$ cat config.mk
export PLATFORM = asap7
export DESIGN_NAME = reg_slice
export DESIGN_NICKNAME = d
export VERILOG_FILES = /design/src/rtl/reg_slice_pkg.sv /design/src/rtl/reg_slice_stage.sv /design/src/rtl/reg_slice.sv
export SDC_FILE = /design/constraint.sdc
export NUM_CORES = 1
export LEC_CHECK = 0
export ABC_CLOCK_PERIOD_IN_PS = 760
export BUFFER_PORTS_ARGS = -buffer_cell BUFx2_ASAP7_75t_R
export CORE_MARGIN = 1
export CORE_UTILIZATION = 45
export CORNER = WC
export CTS_CLUSTER_DIAMETER = 25
export DETAILED_ROUTE_END_ITERATION = 10
export GPL_ROUTABILITY_DRIVEN = 1
export GPL_TIMING_DRIVEN = 0
export PLACE_DENSITY = 0.68
export SLEW_MARGIN = 40
export SYNTH_ARGS = -nofsm -noshare
export SYNTH_HDL_FRONTEND = slang
export SYNTH_SLANG_ARGS = --single-unit
$ cat constraint.sdc
# times in ps, capacitances in fF
create_clock -name clk_i -period 760 [get_ports clk_i]
set_clock_uncertainty 10 [all_clocks]
set_input_delay 76 -clock clk_i [delete_from_list [all_inputs] [get_ports clk_i]]
set_output_delay 76 -clock clk_i [all_outputs]
set_load 10 [all_outputs]
$ cat src/rtl/reg_slice_pkg.sv
// reg_slice_pkg: shared types for the valid/ready pipeline register.
// Slice mode and skid-buffer state encodings plus count sizing helper.
package reg_slice_pkg;

  typedef enum logic [1:0] {
    MODE_BYPASS = 2'd0,
    MODE_FWD    = 2'd1,
    MODE_FULL   = 2'd2,
    MODE_HALF   = 2'd3
  } mode_e;

  typedef enum logic [1:0] {
    EMPTY = 2'd0,
    ONE   = 2'd1,
    TWO   = 2'd2
  } state_e;

  // Minimum bits needed to hold the largest possible occupancy.
  function automatic int cnt_width(
    input int    stages,
    input mode_e mode
  );
    int cap;
    case (mode)
      MODE_BYPASS: cap = 0;
      MODE_FULL:   cap = 2 * stages;
      default:     cap = stages;
    endcase
    return (cap < 1) ? 1 : $clog2(cap + 1);
  endfunction

endpackage

$ cat src/rtl/reg_slice_stage.sv
// reg_slice_stage: one valid/ready register stage.
// Forward-registered, skid buffer, half-throughput or pass-through.
module reg_slice_stage
  import reg_slice_pkg::*;
#(
  parameter int                    DATA_WIDTH = 32,
  parameter mode_e                 MODE       = MODE_FULL,
  parameter logic [DATA_WIDTH-1:0] RESET_VAL  = '0
) (
  input  logic                  clk_i,
  input  logic                  rst_n_i,
  input  logic                  flush_i,
  input  logic                  i_valid,
  output logic                  o_ready,
  input  logic [DATA_WIDTH-1:0] i_dat,
  output logic                  o_valid,
  input  logic                  i_ready,
  output logic [DATA_WIDTH-1:0] o_dat
);

  if (MODE == MODE_FULL) begin : g_full
    state_e                r_state;
    state_e                w_state_nxt;
    logic [DATA_WIDTH-1:0] r_main;
    logic [DATA_WIDTH-1:0] r_skid;
    logic                  w_push;
    logic                  w_pop;
    logic                  w_ld_main;
    logic                  w_ld_skid;
    logic                  w_skid2main;

    assign o_ready = (r_state != TWO);
    assign o_valid = (r_state != EMPTY);
    assign o_dat   = r_main;
    assign w_push  = i_valid & o_ready;
    assign w_pop   = o_valid & i_ready;

    always_comb begin
      w_state_nxt = r_state;
      w_ld_main   = 1'b0;
      w_ld_skid   = 1'b0;
      w_skid2main = 1'b0;
      unique case (r_state)
        EMPTY: begin
          if (w_push) begin
            w_state_nxt = ONE;
            w_ld_main   = 1'b1;
          end
        end
        ONE: begin
          if (w_push && !w_pop) begin
            w_state_nxt = TWO;
            w_ld_skid   = 1'b1;
          end else if (w_pop && !w_push) begin
            w_state_nxt = EMPTY;
          end else if (w_push && w_pop) begin
            w_ld_main = 1'b1;
          end
        end
        TWO: begin
          if (w_pop) begin
            w_state_nxt = ONE;
            w_skid2main = 1'b1;
          end
        end
        default: w_state_nxt = EMPTY;
      endcase
      if (flush_i) w_state_nxt = EMPTY;
    end

    always_ff @(posedge clk_i or negedge rst_n_i) begin
      if (!rst_n_i) r_state <= EMPTY;
      else          r_state <= w_state_nxt;
    end

    // Data registers only follow accepts; flush leaves them alone.
    always_ff @(posedge clk_i or negedge rst_n_i) begin
      if (!rst_n_i) begin
        r_main <= RESET_VAL;
        r_skid <= RESET_VAL;
      end else begin
        if (w_ld_main)        r_main <= i_dat;
        else if (w_skid2main) r_main <= r_skid;
        if (w_ld_skid)        r_skid <= i_dat;
      end
    end
  end else if (MODE == MODE_FWD) begin : g_fwd
    logic                  r_valid;
    logic [DATA_WIDTH-1:0] r_dat;

    assign o_ready = ~r_valid | i_ready;
    assign o_valid = r_valid;
    assign o_dat   = r_dat;

    always_ff @(posedge clk_i or negedge rst_n_i) begin
      if (!rst_n_i)     r_valid <= 1'b0;
      else if (flush_i) r_valid <= 1'b0;
      else if (o_ready) r_valid <= i_valid;
    end

    always_ff @(posedge clk_i or negedge rst_n_i) begin
      if (!rst_n_i)                r_dat <= RESET_VAL;
      else if (i_valid && o_ready) r_dat <= i_dat;
    end
  end else if (MODE == MODE_HALF) begin : g_half
    logic                  r_valid;
    logic [DATA_WIDTH-1:0] r_dat;

    assign o_ready = ~r_valid;
    assign o_valid = r_valid;
    assign o_dat   = r_dat;

    always_ff @(posedge clk_i or negedge rst_n_i) begin
      if (!rst_n_i)                 r_valid <= 1'b0;
      else if (flush_i)             r_valid <= 1'b0;
      else if (i_valid && !r_valid) r_valid <= 1'b1;
      else if (i_ready)             r_valid <= 1'b0;
    end

    always_ff @(posedge clk_i or negedge rst_n_i) begin
      if (!rst_n_i)                 r_dat <= RESET_VAL;
      else if (i_valid && !r_valid) r_dat <= i_dat;
    end
  end else begin : g_bypass
    assign o_ready = i_ready;
    assign o_valid = i_valid;
    assign o_dat   = i_dat;
  end

endmodule

$ cat src/rtl/reg_slice.sv
// reg_slice: chain of valid/ready register stages with flush and
// occupancy count, used to cut timing paths on streams and buses.
module reg_slice
  import reg_slice_pkg::*;
#(
  parameter int                    DATA_WIDTH = 32,
  parameter int                    STAGES     = 1,
  parameter mode_e                 MODE       = MODE_FULL,
  parameter logic [DATA_WIDTH-1:0] RESET_VAL  = '0,
  parameter int                    CNT_W      = $clog2(2*STAGES+1)
) (
  input  logic                  clk_i,
  input  logic                  rst_n_i,
  input  logic                  flush_i,
  input  logic                  src_valid_i,
  output logic                  src_ready_o,
  input  logic [DATA_WIDTH-1:0] src_dat_i,
  output logic                  dst_valid_o,
  input  logic                  dst_ready_i,
  output logic [DATA_WIDTH-1:0] dst_dat_o,
  output logic [CNT_W-1:0]      count_o,
  output logic                  busy_o
);

  if (STAGES < 1 || DATA_WIDTH < 1) begin : g_bad_param
    $fatal(1, "reg_slice: STAGES and DATA_WIDTH must be >= 1");
  end

  if (CNT_W < cnt_width(STAGES, MODE)) begin : g_bad_cnt
    $fatal(1, "reg_slice: CNT_W too narrow for occupancy");
  end

  if (MODE == MODE_BYPASS) begin : g_bypass
    assign dst_valid_o = src_valid_i;
    assign dst_dat_o   = src_dat_i;
    assign src_ready_o = dst_ready_i;
    assign count_o     = '0;
    assign busy_o      = 1'b0;
  end else begin : g_pipe
    logic                  w_valid [STAGES+1];
    logic                  w_ready [STAGES+1];
    logic [DATA_WIDTH-1:0] w_dat   [STAGES+1];
    logic [CNT_W-1:0]      r_count;
    logic                  w_src_xfer;
    logic                  w_dst_xfer;

    assign w_valid[0]      = src_valid_i;
    assign w_dat[0]        = src_dat_i;
    assign src_ready_o     = w_ready[0];
    assign w_ready[STAGES] = dst_ready_i;
    assign dst_valid_o     = w_valid[STAGES];
    assign dst_dat_o       = w_dat[STAGES];

    for (genvar s = 0; s < STAGES; s++) begin : g_stage
      reg_slice_stage #(
        .DATA_WIDTH (DATA_WIDTH),
        .MODE       (MODE),
        .RESET_VAL  (RESET_VAL)
      ) u_stage (
        .clk_i   (clk_i),
        .rst_n_i (rst_n_i),
        .flush_i (flush_i),
        .i_valid (w_valid[s]),
        .o_ready (w_ready[s]),
        .i_dat   (w_dat[s]),
        .o_valid (w_valid[s+1]),
        .i_ready (w_ready[s+1]),
        .o_dat   (w_dat[s+1])
      );
    end

    assign w_src_xfer = src_valid_i & src_ready_o;
    assign w_dst_xfer = dst_valid_o & dst_ready_i;

    // Items caught in a flush are gone, so occupancy restarts at zero.
    always_ff @(posedge clk_i or negedge rst_n_i) begin
      if (!rst_n_i)     r_count <= '0;
      else if (flush_i) r_count <= '0;
      else              r_count <= r_count + CNT_W'(w_src_xfer)
                                           - CNT_W'(w_dst_xfer);
    end

    assign count_o = r_count;
    assign busy_o  = (r_count != '0);
  end

endmodule

Word level (Yosys, flattened, before mapping)
Cells that the tools add are included.

word-level totals
  flip-flop bits (word level) = 68
  output and inout bits = 37
  input port bits = 37
  word-level logic and storage cells = 42

operators by class
  reductions and logical operators = 10
  bitwise operators = 2
  eq/ne operators = 6
  add/sub/neg operators = 2
  mux-type cells = 18

operator list
  operator              count
  $mux W32              2
  $mux W2               6
  $mux W1               8
  $ne A3 B2 Y1 const B  2
  $pmux W2 S3           1
  $reduce_bool A2 Y1    3
  $ne A4 B2 Y1 const B  1
  $logic_and A1 B1 Y1   3
  $reduce_and A3 Y1     1
  $add A2 B1 Y2         1
  $and A1 B1 Y1         2
  $eq A2 B1 Y1 const B  1
  $eq A2 B2 Y1 const B  1
  $logic_not A1 Y1      2
  $logic_not A2 Y1      1
  $ne A2 B2 Y1 const B  1
  $pmux W1 S2           1
  $sub A2 B1 Y2         1

Depth between registers and ports, before layout
Gate-level depths: netlist (run 1).

  word-level depth = 8
  mapped depth = 8
  gate-level depth less buffers = 5

Hierarchy
A second synthesis (run 1) with hierarchy kept.

unflattened totals
  cell total of the unflattened synthesis = 320
  area total of the unflattened synthesis = 46.671 µm²

by module, submodules not included
  module           instances  seq. area each (µm²)  area each (µm²)  cells an instance
  reg_slice_stage  1          25.019                44.061           298
  reg_slice        1          0.758                 2.610            22

Worst setup path before layout (run 1)
OpenSTA, ideal clock, no wires.

  kind = register -> register
  start = register g_pipe.g_stage[0].u_stage.g_full.r_state[1]
  end = register g_pipe.r_count[1], in the netlist count_o[1]
  data required time = 716.2 ps
  stages on the path, launching flop included = 6
  period minus slack after synthesis = 444.4 ps
  setup slack = 315.6 ps
  data arrival time = 400.6 ps
  path buffers = 0
  library setup time = 33.8 ps
  cells stage by stage = DFFASRHQNx1 NAND2x1 OA211x2 XNOR2x2 XNOR2x2 AND2x2

between the ends
  elaborated cells on any way between the ends = 7
  those cells by class = add/sub (2); eq/ne (1); mux (1); bitwise (2); reduce/logical (1)

RTL lines
  element                 RTL line               RTL
  from (decl)             reg_slice_stage.sv:22  state_e r_state;
  from (signal assigned)  reg_slice_stage.sv:73  else r_state <= w_state_nxt;
  $reduce_bool A2 Y1      reg_slice_stage.sv:33  assign o_valid = (r_state != EMPTY);
  via dst_valid_o         reg_slice.sv:18        output logic dst_valid_o,
  $and A1 B1 Y1           reg_slice.sv:73        assign w_dst_xfer = dst_valid_o & dst_ready_i;
  $sub A2 B1 Y2           reg_slice.sv:80        - CNT_W'(w_dst_xfer);
  $mux W2                 reg_slice.sv:78        else if (flush_i) r_count <= '0;
  to (signal assigned)    reg_slice.sv:79        else r_count <= r_count + CNT_W'(w_src_xfer)
  to (decl)               reg_slice.sv:43        logic [CNT_W-1:0] r_count;

The timed path passes the listed nets, and every way through them passes these cells.
A chain may end at the register's enable or synchronous reset.

Final worst setup path (run 1)
  start = register g_pipe.g_stage[0].u_stage.g_full.r_state[0]
  end = register g_pipe.g_stage[0].u_stage.g_full.r_main[15]

between the ends
  cells in the longest elaborated chain, start to end = 8
  elaborated cells on any way between the ends = 21
  those cells by class = eq/ne (3); mux (8); bitwise (2); reduce/logical (8)

RTL lines
  element                                                  RTL line                                      RTL
  $ne A2 B2 Y1 or $reduce_bool A2 Y1 (tied branches)       reg_slice_stage.sv:32, reg_slice_stage.sv:33
  $and A1 B1 Y1, on equally long branches                  reg_slice_stage.sv:35, reg_slice_stage.sv:36
  $logic_and A1 B1 Y1 or $logic_not A1 Y1 (tied branches)  reg_slice_stage.sv:56, reg_slice_stage.sv:54
  $mux W1 or $logic_and A1 B1 Y1 (tied branches)           reg_slice_stage.sv:56, reg_slice_stage.sv:54
  $mux W1                                                  reg_slice_stage.sv:54                         end else if (w_pop && !w_push) begin
  $mux W1                                                  reg_slice_stage.sv:51                         if (w_push && !w_pop) begin
  $pmux W1 S2                                              reg_slice_stage.sv:43                         unique case (r_state)
  $mux W32 or $reduce_bool A2 Y1 (tied branches)           n/a
  to (signal assigned)                                     reg_slice_stage.sv:82                         if (w_ld_main) r_main <= i_dat;
  to (signal assigned)                                     reg_slice_stage.sv:83                         else if (w_skid2main) r_main <= r_skid;
  to (decl)                                                reg_slice_stage.sv:24                         logic [DATA_WIDTH-1:0] r_main;

Parallel ways exist; a longest one is shown, timed or not.

==> summary.txt, run 1 <==
Status
  • Status: finished clean

Cells and area
  • Fraction of layout cells with a size suffix above 1: 37.5%
  • Most frequent cells in the layout: BUFx2 (132), DFFASRHQNx1 (68), TIEHIx1 (68)
  • Antenna diodes: 0
  • Post-Route Utilization: 61.7%
  • Post-route insts no fill: 586
  • Most common cell after layout, fill and taps aside: BUFx2
  • Fillers: 582
  • Area delta synth->final: 31.8%
  • Layout Nets: 544

Pwr
  • PD cells: 4360 mW/mm²
  • VDD IR-drop max: 0.00150 V
  • Static leakage: 0.544 µW

Setup path
  • Crit path DAT: 506 ps
  • Worst reg2reg path depth: 8
  • CP Launch Type: flip-flop
  • Crit Path Category: flip-flop to flip-flop
  • CP Max Fanout: 10
  • Cell mode on critical path: BUFx6f
  • Max incr delay on CP: 102 ps
  • Register-to-register setup slack: 310 ps
  • Worst path cell trace: BUFx6f -> OR2x6 -> AND3x1 -> BUFx6f -> OR2x2 -> BUFx3 -> OA211x2 -> AOI21x1
  • Critical Path End Type: flip-flop
  • Worst r2r src: g_pipe.g_stage[0].u_stage.g_full.r_state[0]$_DFFE_PN0P_
  • WP buf/inv: 3
  • Worst R2R End: g_pipe.g_stage[0].u_stage.o_dat[15]$_DFFE_PN0P_
  • Data required time of the worst path: 816 ps
  • Slowest cell on crit path: DFFASRHQNx1
  • Top delay family on crit path: simple AND/OR/NAND/NOR gates

Floorplanning
  • Starting Density: 46.8%
  • I/O pin count: 74
  • Core Rows: 37
  • Die footprint: 152 µm²
  • Die H: 12.3 µm
  • Die W: 12.3 µm
  • Core area: 102 µm²

Logic synthesis
  • Synth Instances: 318
  • Yosys reg bits: 68
  • Seq/Total Area, Yosys: 53.7%
  • YS warnings: 1
  • Cell Area, Synth: 48.0 µm²
  • Post-synthesis cell type count: 20
  • Synth Area per Inst: 0.151 µm²

STA
  • RSZ-0062 raised after global routing: no
  • Hold Slack: 16.1 ps
  • Setup ws final: 310 ps
  • Final slew viol count: 0
  • Least-Margin Pin Slew: 113 ps
  • Final hold viol count: 0
  • Worst slew margin: 64.8%
  • Setup TNS: 0 ps
  • Endpoints failing setup: 0
  • Achievable frequency: 2220 MHz
  • Minimum clock period after layout: 450 ps
  • Fin crit share: 59.2%

Clock network
  • Clock slew at the register clock pins of the worst setup and hold paths: 57 ps
  • CTS root buf: BUFx2
  • Num CTS Buffers: 9
  • CTS Buffer Depth: 2
  • TritonCTS sink count: 68
  • Hold_buf cts: 35
  • H-tree depth: 3
  • Postcts setup bufs: 0
  • Post-cts sizing count: 0
  • CTS tree: built
  • Worst-Skew Late Latency: 98 ps

Route
  • ANT nets after route: 0
  • Vias/cell: 6.09
  • # DRC: 0
  • Initial detailed-routing violation count: 48
  • Via count: 3,570
  • Avg WL per Cell: 1.66 µm
  • Drt total wl: 970 µm
  • Router iterations before antenna repair: 2

GRT
  • GRT Resource Usage Total: 8.14%
  • Vias in the first global route: 3,506
  • Global-route wire length before repair: 1.60 mm
  • Grt ovf: 0
  • Pin count of the biggest net entering global routing: 30

Run
  • Maxcap violations: 0

Placed design
  • Final GP Congestion: 0.502
  • Pre-CTS setup slack: 315 ps
  • Dpl cells: 534
  • Port bufs: 73
  • Hpwl dp: 678 µm

Min path
  • Worst Hold Launch: src_dat_i[26]
  • Hold Crit Class: input port to flip-flop
  • Worst hold endpoint: g_pipe.g_stage[0].u_stage.o_dat[26]$_DFFE_PN0P_
  • Hold depth: 3
## worst min-delay path, cell delays in order
cell	delay [ps]
BUFx2	23
BUFx2	28
AO21x1	30
## where the power goes
group / internal [µW] / switching [µW] / total (µW)
Sequential: 101 / 14.3 / 115
Clock: 23.7 / 31.0 / 54.8
Combinational: 39.9 / 65.4 / 106
## synth_stat cells (all sizes together)
cell / n / area share, %
NAND2: 37 / 6.7
OA211: 34 / 8.3
OR4: 1 / 0.21
OR3: 3 / 0.55
OA21: 2 / 0.43
AOI21: 29 / 7.1
XNOR2: 3 / 1.0
BUF: 21 / 3.7
INV: 41 / 3.7
NOR2: 34 / 6.2
AO21: 36 / 6.6
TIEHI: 1 / 0.091
AND3: 4 / 0.73
AND2: 2 / 0.36
OR2: 2 / 0.55
DFFASRHQN: 68 / 54
## layer usage
metal  up-vias  wire length (µm)  global-route usage [%]
M7           -                 0                       0
M6           0                 0                       0
M5           0                38                    2.98
M4          42               107                    3.07
M3         231               471                    16.3
M2        1949               352                    17.8
M1        1348                 -                       -
## through the flow
| step | power, µW | instance area, µm² |
|---|---|---|
| 2_1_floorplan | 199 | 50.9 |
| 3_3_place_gp | 219 | 58.4 |
| 3_5_place_dp | 221 | 59.0 |
| 4_1_cts | 278 | 63.1 |
| 5_1_grt | 285 | 63.2 |
| 6_report | 276 | 63.2 |
## kinds of logic (layout without fill, tap and decap cells)
kind of cell              after synthesis  in the layout  share of synthesized area [%]
and+or+nand+nor                        83             83                           15.3
DFF                                    68             68                           53.7
buffers and inverters                  62            189                           7.48
xor gates and xnor gates                3              3                           1.00
AOI/OAI and AO/OA                     101            101                           22.3
other                                   1             68                         0.0912
## cell type report
cell class / count / area, µm² / area share, %
clock inverters: 4 / 0.350 / 0.554
well taps: 74 / 2.16 / 3.41
clock buffers: 12 / 1.24 / 1.96
tie cells: 68 / 2.97 / 4.70
plain buffers: 21 / 1.79 / 2.84
repair buffers: 111 / 8.57 / 13.6
flip-flops and latches: 68 / 25.8 / 40.8
multi-input cells: 187 / 18.6 / 29.4
inverters: 41 / 1.79 / 2.84
## sequential cells by signal, indices dropped and copies added, names as in the netlist
name                                   count
count_o                                    2
g_pipe.g_stage.u_stage.g_full.r_state      2
g_pipe.g_stage.u_stage.g_full.r_skid      32
g_pipe.g_stage.u_stage.o_dat              32
## worst max-delay path by stage
| stage | start | to | slack [ps] | cells after the start |
|---|---|---|---|---|
| 2_1_floorplan | g_pipe.g_stage[0].u_stage.g_full.r_state[1]$_DFFE_PN0P_ | count_o[1]$_DFF_PN0_ | 316 | 5 |
| 3_3_place_gp | g_pipe.g_stage[0].u_stage.g_full.r_state[0]$_DFFE_PN0P_ | g_pipe.g_stage[0].u_stage.o_dat[24]$_DFFE_PN0P_ | 318 | 8 |
| 3_5_place_dp | dst_ready_i | g_pipe.g_stage[0].u_stage.o_dat[17]$_DFFE_PN0P_ | 315 | 8 |
| 4_1_cts | g_pipe.g_stage[0].u_stage.g_full.r_state[0]$_DFFE_PN0P_ | g_pipe.g_stage[0].u_stage.o_dat[15]$_DFFE_PN0P_ | 309 | 8 |
| 5_1_grt | g_pipe.g_stage[0].u_stage.g_full.r_state[0]$_DFFE_PN0P_ | g_pipe.g_stage[0].u_stage.o_dat[14]$_DFFE_PN0P_ | 299 | 8 |
| 6_report | g_pipe.g_stage[0].u_stage.g_full.r_state[0]$_DFFE_PN0P_ | g_pipe.g_stage[0].u_stage.o_dat[15]$_DFFE_PN0P_ | 310 | 8 |
No activity file was read; power rests on OpenSTA's default activity.
==> run 2: changes to the inputs <==
--- a/config.mk
+++ b/config.mk
@@ -5,7 +5,7 @@
 export SDC_FILE = /design/constraint.sdc
 export NUM_CORES = 1
 export LEC_CHECK = 0
-export ABC_CLOCK_PERIOD_IN_PS = 760
+export ABC_CLOCK_PERIOD_IN_PS = 388
 export BUFFER_PORTS_ARGS = -buffer_cell BUFx2_ASAP7_75t_R
 export CORE_MARGIN = 1
 export CORE_UTILIZATION = 45
@@ -14,7 +14,7 @@
 export DETAILED_ROUTE_END_ITERATION = 10
 export GPL_ROUTABILITY_DRIVEN = 1
 export GPL_TIMING_DRIVEN = 0
-export PLACE_DENSITY = 0.68
+export PLACE_DENSITY = 0.71
 export SLEW_MARGIN = 40
 export SYNTH_ARGS = -nofsm -noshare
 export SYNTH_HDL_FRONTEND = slang
==> constraint.sdc (replaced) <==
# times in ps, capacitances in fF
create_clock -name clk_i -period 388 [get_ports clk_i]
set_clock_uncertainty 10 [all_clocks]
set_input_delay 38.8 -clock clk_i [delete_from_list [all_inputs] [get_ports clk_i]]
set_output_delay 38.8 -clock clk_i [all_outputs]
set_load 10 [all_outputs]
==> run 2 against run 1 <==
The run now ends with negative setup slack unresolved. Power increased by 99%. Via count increased by 5.2%. Critical path depth stayed put. Sequential cell count did not move. First-iteration DRC count up 58%. Combinational power increased by 100%. Clock power increased by 93%. Die area unchanged. Fmax up 3.9%. Final cell count up 8.2%.
==> summary.txt, run 2 (synthesis gave the netlist of run 1 again) <==
Placed design
  • Dpl cells: 534
  • Post-DP Area: 59.3 µm²
  • Final GP Congestion: 0.517
  • Port bufs: 73
  • Hpwl dp: 679 µm

STA
  • Fin crit share: 112%
  • Final slew viol count: 0
  • Least-Margin Pin Slew: 123 ps
  • RSZ-0062 raised after global routing: yes
  • Achievable frequency: 2310 MHz
  • Setup ws final: -45.2 ps
  • Final hold viol count: 0
  • Minimum clock period after layout: 433 ps
  • Worst slew margin: 61.5%
  • Endpoints failing setup: 32
  • Hold Slack: 9.75 ps

Cells and area
  • Most frequent cells in the layout: BUFx2 (167), DFFASRHQNx1 (68), TIEHIx1 (68)
  • Most common cell after layout, fill and taps aside: BUFx2
  • Post-route insts no fill: 634
  • Fraction of layout cells with a size suffix above 1: 43.8%
  • Area delta synth->final: 42.4%
  • Layout Nets: 593
  • Antenna diodes: 0
  • Design area: 68.3 µm²

GRT
  • M2 Resource Use GR: 18.5%
  • Global-route wire length before repair: 1.66 mm
  • Pin count of the biggest net entering global routing: 30
  • Vias in the first global route: 3,694
  • GRT Resource Usage Total: 8.44%
  • Grt ovf: 0
  • M3 usage: 16.8%
  • Busiest grt layer: M2
  • M4 global-route usage: 3.07%

Pwr
  • Sw Ratio: 38.7%
  • Sequential power share: 41.1%
  • Comb power frac: 39.6%
  • Cell-internal power: 336 µW
  • Sw Pwr: 213 µW
  • Tot Pwr: 549 µW
  • Static leakage: 0.657 µW
  • Clock power frac: 19.3%
  • PD cells: 8040 mW/mm²
  • VDD IR-drop max: 0.00321 V

Clock network
  • Clock slew at the register clock pins of the worst setup and hold paths: 51 ps
  • H-tree depth: 3
  • CTS Buffer Depth: 2
  • Num CTS Buffers: 9
  • CTS tree: built
  • TritonCTS sink count: 68
  • CTS root buf: BUFx2
  • Worst-Skew Late Latency: 95 ps

Setup path
  • Register-to-register setup slack: -45 ps
  • CP Launch Type: flip-flop
  • Critical Path End Type: flip-flop
  • Data required time of the worst path: 441 ps
  • Crit Path Category: flip-flop to flip-flop
  • Worst reg2reg path depth: 8
  • Crit path DAT: 486 ps
  • CP Max Fanout: 10

Floorplanning
  • Core Rows: 37
  • I/O pin count: 74
  • Starting Density: 46.8%
  • Core area: 102 µm²
  • Die footprint: 152 µm²
  • Die W: 12.3 µm
  • Die H: 12.3 µm

Route
  • ANT nets after route: 0
  • Initial detailed-routing violation count: 76
  • Avg WL per Cell: 1.60 µm
  • Via count: 3,755
  • Router iterations before antenna repair: 3
  • # DRC: 0
  • Drt total wl: 1.02 mm
  • Vias/cell: 5.92

Status
  • Status: finished, violations left
  • Failing checks: negative setup slack

Run
  • Maxcap violations: 0

Min path
  • Hold depth: 4
  • Hold Crit Class: input port to flip-flop
-- run 2: worst max-delay path, stage by stage (launching register included) --
cell and delay [ps]:
DFFASRHQNx1 101, BUFx6f 36, OR2x6 39, AND3x1 27, BUFx6f 31, OR2x6 47
BUFx6f 33, OA211x2 56, AOI21x1 20
-- run 2: power groups by stage --
stage / registers [µW] / logic, µW / clock network [µW]
2_1_floorplan: 227 / 163 / 0
3_3_place_gp: 230 / 200 / 0
3_5_place_dp: 230 / 203 / 0
4_1_cts: 226 / 214 / 107
5_1_grt: 229 / 227 / 112
6_report: 226 / 217 / 106
-- run 2: path summary, 6_finish.rpt --
path,start,endpoint
min reg2reg,g_pipe.g_stage[0].u_stage.o_dat[13]$_DFFE_PN0P_,g_pipe.g_stage[0].u_stage.o_dat[13]$_DFFE_PN0P_
max,g_pipe.g_stage[0].u_stage.g_full.r_state[0]$_DFFE_PN0P_,g_pipe.g_stage[0].u_stage.o_dat[2]$_DFFE_PN0P_
max in group asynchronous,rst_n_i,g_pipe.g_stage[0].u_stage.g_full.r_state[1]$_DFFE_PN0P_
min in group asynchronous,rst_n_i,g_pipe.g_stage[0].u_stage.o_dat[15]$_DFFE_PN0P_
min,src_dat_i[26],g_pipe.g_stage[0].u_stage.o_dat[26]$_DFFE_PN0P_
max reg2reg,g_pipe.g_stage[0].u_stage.g_full.r_state[0]$_DFFE_PN0P_,g_pipe.g_stage[0].u_stage.o_dat[2]$_DFFE_PN0P_
-- run 2: final cells by class --
cell class                 instances  area, µm²
fill                             548       34.2
buffer                            21       2.55
tie                               68       2.97
sequential                        68       25.8
multi-input combinational        187       18.9
timing repair buffer             160       12.6
clock buffer                      15       1.56
tap                               74       2.16
inverter                          41       1.81
-- run 2: what timing repair did --
action / in CTS / in global routing
cloned: 0 / 1
setup endpoints to repair: 64 / 67
hold buffers: 70 / 1
pin swaps: 1 / 3
resized for setup: 12 / 21
endpoints found under the hold margin: 106 / 1
setup buffers: 4 / 10
-- run 2: stage by stage --
step           setup WS [ps]  util (%)  setup TNS, ps
2_1_floorplan          -28.0         -           -963
3_3_place_gp           -47.8      57.2          -2504
3_5_place_dp           -48.7      57.9          -2590
4_1_cts                -45.6      65.0          -2081
5_1_grt                -57.4      66.7          -1674
6_report               -45.2      66.7          -1233
-- run 2: layer usage --
| metal | part of all wire, % | routed length (µm) |
|---|---|---|
| M2 | 37 | 380 |
| M3 | 49 | 494 |
| M4 | 10 | 101 |
| M5 | 3.7 | 38 |
| M6 | 0 | 0 |
| M7 | 0 | 0 |
==> run 3: changes to the inputs <==
--- a/config.mk
+++ b/config.mk
@@ -5,7 +5,7 @@
 export SDC_FILE = /design/constraint.sdc
 export NUM_CORES = 1
 export LEC_CHECK = 0
-export ABC_CLOCK_PERIOD_IN_PS = 388
+export ABC_CLOCK_PERIOD_IN_PS = 370
 export BUFFER_PORTS_ARGS = -buffer_cell BUFx2_ASAP7_75t_R
 export CORE_MARGIN = 1
 export CORE_UTILIZATION = 45
@@ -15,6 +15,7 @@
 export GPL_ROUTABILITY_DRIVEN = 1
 export GPL_TIMING_DRIVEN = 0
 export PLACE_DENSITY = 0.71
+export SETUP_SLACK_MARGIN = 30.0
 export SLEW_MARGIN = 40
 export SYNTH_ARGS = -nofsm -noshare
 export SYNTH_HDL_FRONTEND = slang
==> constraint.sdc (replaced) <==
# times in ps, capacitances in fF
create_clock -name clk_i -period 370 [get_ports clk_i]
set_clock_uncertainty 10 [all_clocks]
set_input_delay 37 -clock clk_i [delete_from_list [all_inputs] [get_ports clk_i]]
set_output_delay 37 -clock clk_i [all_outputs]
set_load 10 [all_outputs]
==> run 3 against run 2 <==
Sequential cell count did not move. The flow still finishes with violations (negative setup slack). Die area did not move. Sequential share of layout area barely moved. Via count rose by 0.13%. Power rose by 4.5%. Highest routed layer unchanged. Register-to-register slack got worse by 14 ps. Core utilization rose by 0.071 points. Design area rose by 0.11%. Hold slack improved by 0.10 ps.
==> summary.txt, run 3 (synthesis gave the netlist of run 1 again) <==
Status
  • Status: finished, violations left
  • Failing checks: negative setup slack

GRT
  • Grt ovf: 0
  • Pin count of the biggest net entering global routing: 23
  • M3 usage: 16.6%
  • GRT Resource Usage Total: 8.42%
  • Vias in the first global route: 3,667
  • Global-route wire length before repair: 1.66 mm
  • Busiest grt layer: M2
  • M2 Resource Use GR: 19.1%
  • M4 global-route usage: 2.46%

Floorplanning
  • Starting Density: 46.8%
  • I/O pin count: 74
  • Core area: 102 µm²
  • Die footprint: 152 µm²
  • Die H: 12.3 µm
  • Die W: 12.3 µm
  • Core Rows: 37

Cells and area
  • FF+latch area: 25.8 µm²
  • Antenna diodes: 0
  • Fraction of layout cells with a size suffix above 1: 43.8%
  • Area delta synth->final: 42.6%
  • Area of the multi-input gates: 18.8 µm²
  • Most common cell after layout, fill and taps aside: BUFx2
  • Most frequent cells in the layout: BUFx2 (145), DFFASRHQNx1 (68), TIEHIx1 (68)
  • Layout Nets: 597
  • Fillers: 577

Route
  • Router iterations before antenna repair: 3
  • ANT nets after route: 0
  • Avg WL per Cell: 1.57 µm
  • Drt total wl: 1.00 mm
  • Via count: 3,760
  • # DRC: 0
  • Initial detailed-routing violation count: 91
  • Vias/cell: 5.89

Clock network
  • CTS Buffer Depth: 2
  • Worst-Skew Late Latency: 94 ps
  • CTS root buf: BUFx2
  • Num CTS Buffers: 9
  • Clock slew at the register clock pins of the worst setup and hold paths: 49 ps
  • H-tree depth: 3
  • CTS tree: built
  • TritonCTS sink count: 68

STA
  • Setup ws final: -59.4 ps
  • Fin crit share: 116%
  • Final hold viol count: 0
  • Final slew viol count: 0
  • Achievable frequency: 2330 MHz
  • Minimum clock period after layout: 429 ps
  • Worst slew margin: 61.5%
  • RSZ-0062 raised after global routing: yes
  • Least-Margin Pin Slew: 123 ps
  • Endpoints failing setup: 63
  • Hold Slack: 9.85 ps

Setup path
  • CP Max Fanout: 10
  • Critical Path End Type: flip-flop
  • CP Launch Type: flip-flop
  • Crit Path Category: flip-flop to flip-flop
  • Crit path DAT: 483 ps
  • Data required time of the worst path: 424 ps

Pwr
  • Static leakage: 0.639 µW
  • PD cells: 8400 mW/mm²
  • Sequential power share: 41.0%
  • Cell-internal power: 349 µW
  • VDD IR-drop max: 0.00347 V
  • Comb power frac: 42.0%
  • Sw Pwr: 224 µW
  • Sw Ratio: 39.0%
  • Clock power frac: 17.1%

Run
  • Maxcap violations: 0

Placed design
  • Pre-CTS setup slack: -69.6 ps
  • Hpwl dp: 687 µm
  • Final GP Congestion: 0.530
  • Port bufs: 73

Min path
  • Hold Crit Class: input port to flip-flop
==> run 3: layout make-up <==
type                            instances  share of cell area [%]
Inverter                               41                    2.62
Timing Repair Buffer                  164                    19.6
Tap cell                               74                    3.15
Sequential cell                        68                    37.7
Clock inverter                          1                   0.107
Buffer                                 21                    3.22
Multi-Input combinational cell        187                    27.5
Tie cell                               68                    4.35
Clock buffer                           14                    1.83
==> run 3: worst max-delay path, stage by stage, from the launching register on <==
cell         delay, ps
DFFASRHQNx1         99
BUFx6f              35
OR2x6               41
AND3x1              28
BUFx6f              31
OR2x6               44
BUFx6f              32
OA211x2             56
AOI21x1             20
==> run 3: through the flow <==
stage / utilization, % / cell area [µm²] / instances / setup TNS (ps) / total power [µW]
floorplan: - / 51.2 / 385 / -1992 / 409
global placement: 57.3 / 58.7 / 532 / -3392 / 451
detailed placement: 58.1 / 59.6 / 535 / -3428 / 455
CTS: 65.5 / 67.1 / 629 / -2674 / 564
global route: 66.7 / 68.4 / 638 / -3550 / 594
finish: 66.7 / 68.4 / 638 / -2667 / 574
==> run 3: layer usage <==
metal | up-vias | wire length [µm]
M1 | 1453 | -
M2 | 2033 | 385
M3 | 222 | 484
M4 | 52 | 91
M5 | 0 | 43
M6 | 0 | 0
M7 | - | 0
==> run 3: power groups by stage <==
stage	Sequential, µW	Clock, µW	Combinational, µW
finish	235	98.0	241
global route	238	105	251
CTS	236	99.2	228
detailed placement	241	0	214
global placement	241	0	210
floorplan	238	0	171
==> run 3: path summary, 6_finish.rpt <==
path                                                                            to                                               startpoint  slack (ps)  cells past startpoint
max in group asynchronous           g_pipe.g_stage[0].u_stage.o_dat[3]$_DFFE_PN0P_                                                  rst_n_i         164                      8
setup / recovery                   g_pipe.g_stage[0].u_stage.o_dat[18]$_DFFE_PN0P_  g_pipe.g_stage[0].u_stage.g_full.r_state[0]$_DFFE_PN0P_         -59                      8
min in group asynchronous  g_pipe.g_stage[0].u_stage.g_full.r_skid[24]$_DFFE_PN0P_                                                  rst_n_i          17                      5
hold / removal                     g_pipe.g_stage[0].u_stage.o_dat[26]$_DFFE_PN0P_                                            src_dat_i[26]          10                      4
hold reg to reg                     g_pipe.g_stage[0].u_stage.o_dat[9]$_DFFE_PN0P_           g_pipe.g_stage[0].u_stage.o_dat[9]$_DFFE_PN0P_          72                      1
setup reg to reg                   g_pipe.g_stage[0].u_stage.o_dat[18]$_DFFE_PN0P_  g_pipe.g_stage[0].u_stage.g_full.r_state[0]$_DFFE_PN0P_         -59                      8
==> run 3: what timing repair did <==
action | CTS | global route
setup endpoints to repair | 75 | 102
hold endpoints to repair | 114 | 1
setup buffers | 7 | 9
hold buffers | 72 | 1
cloned | 0 | 0
resized for setup | 15 | 33
pin swaps | 3 | 7
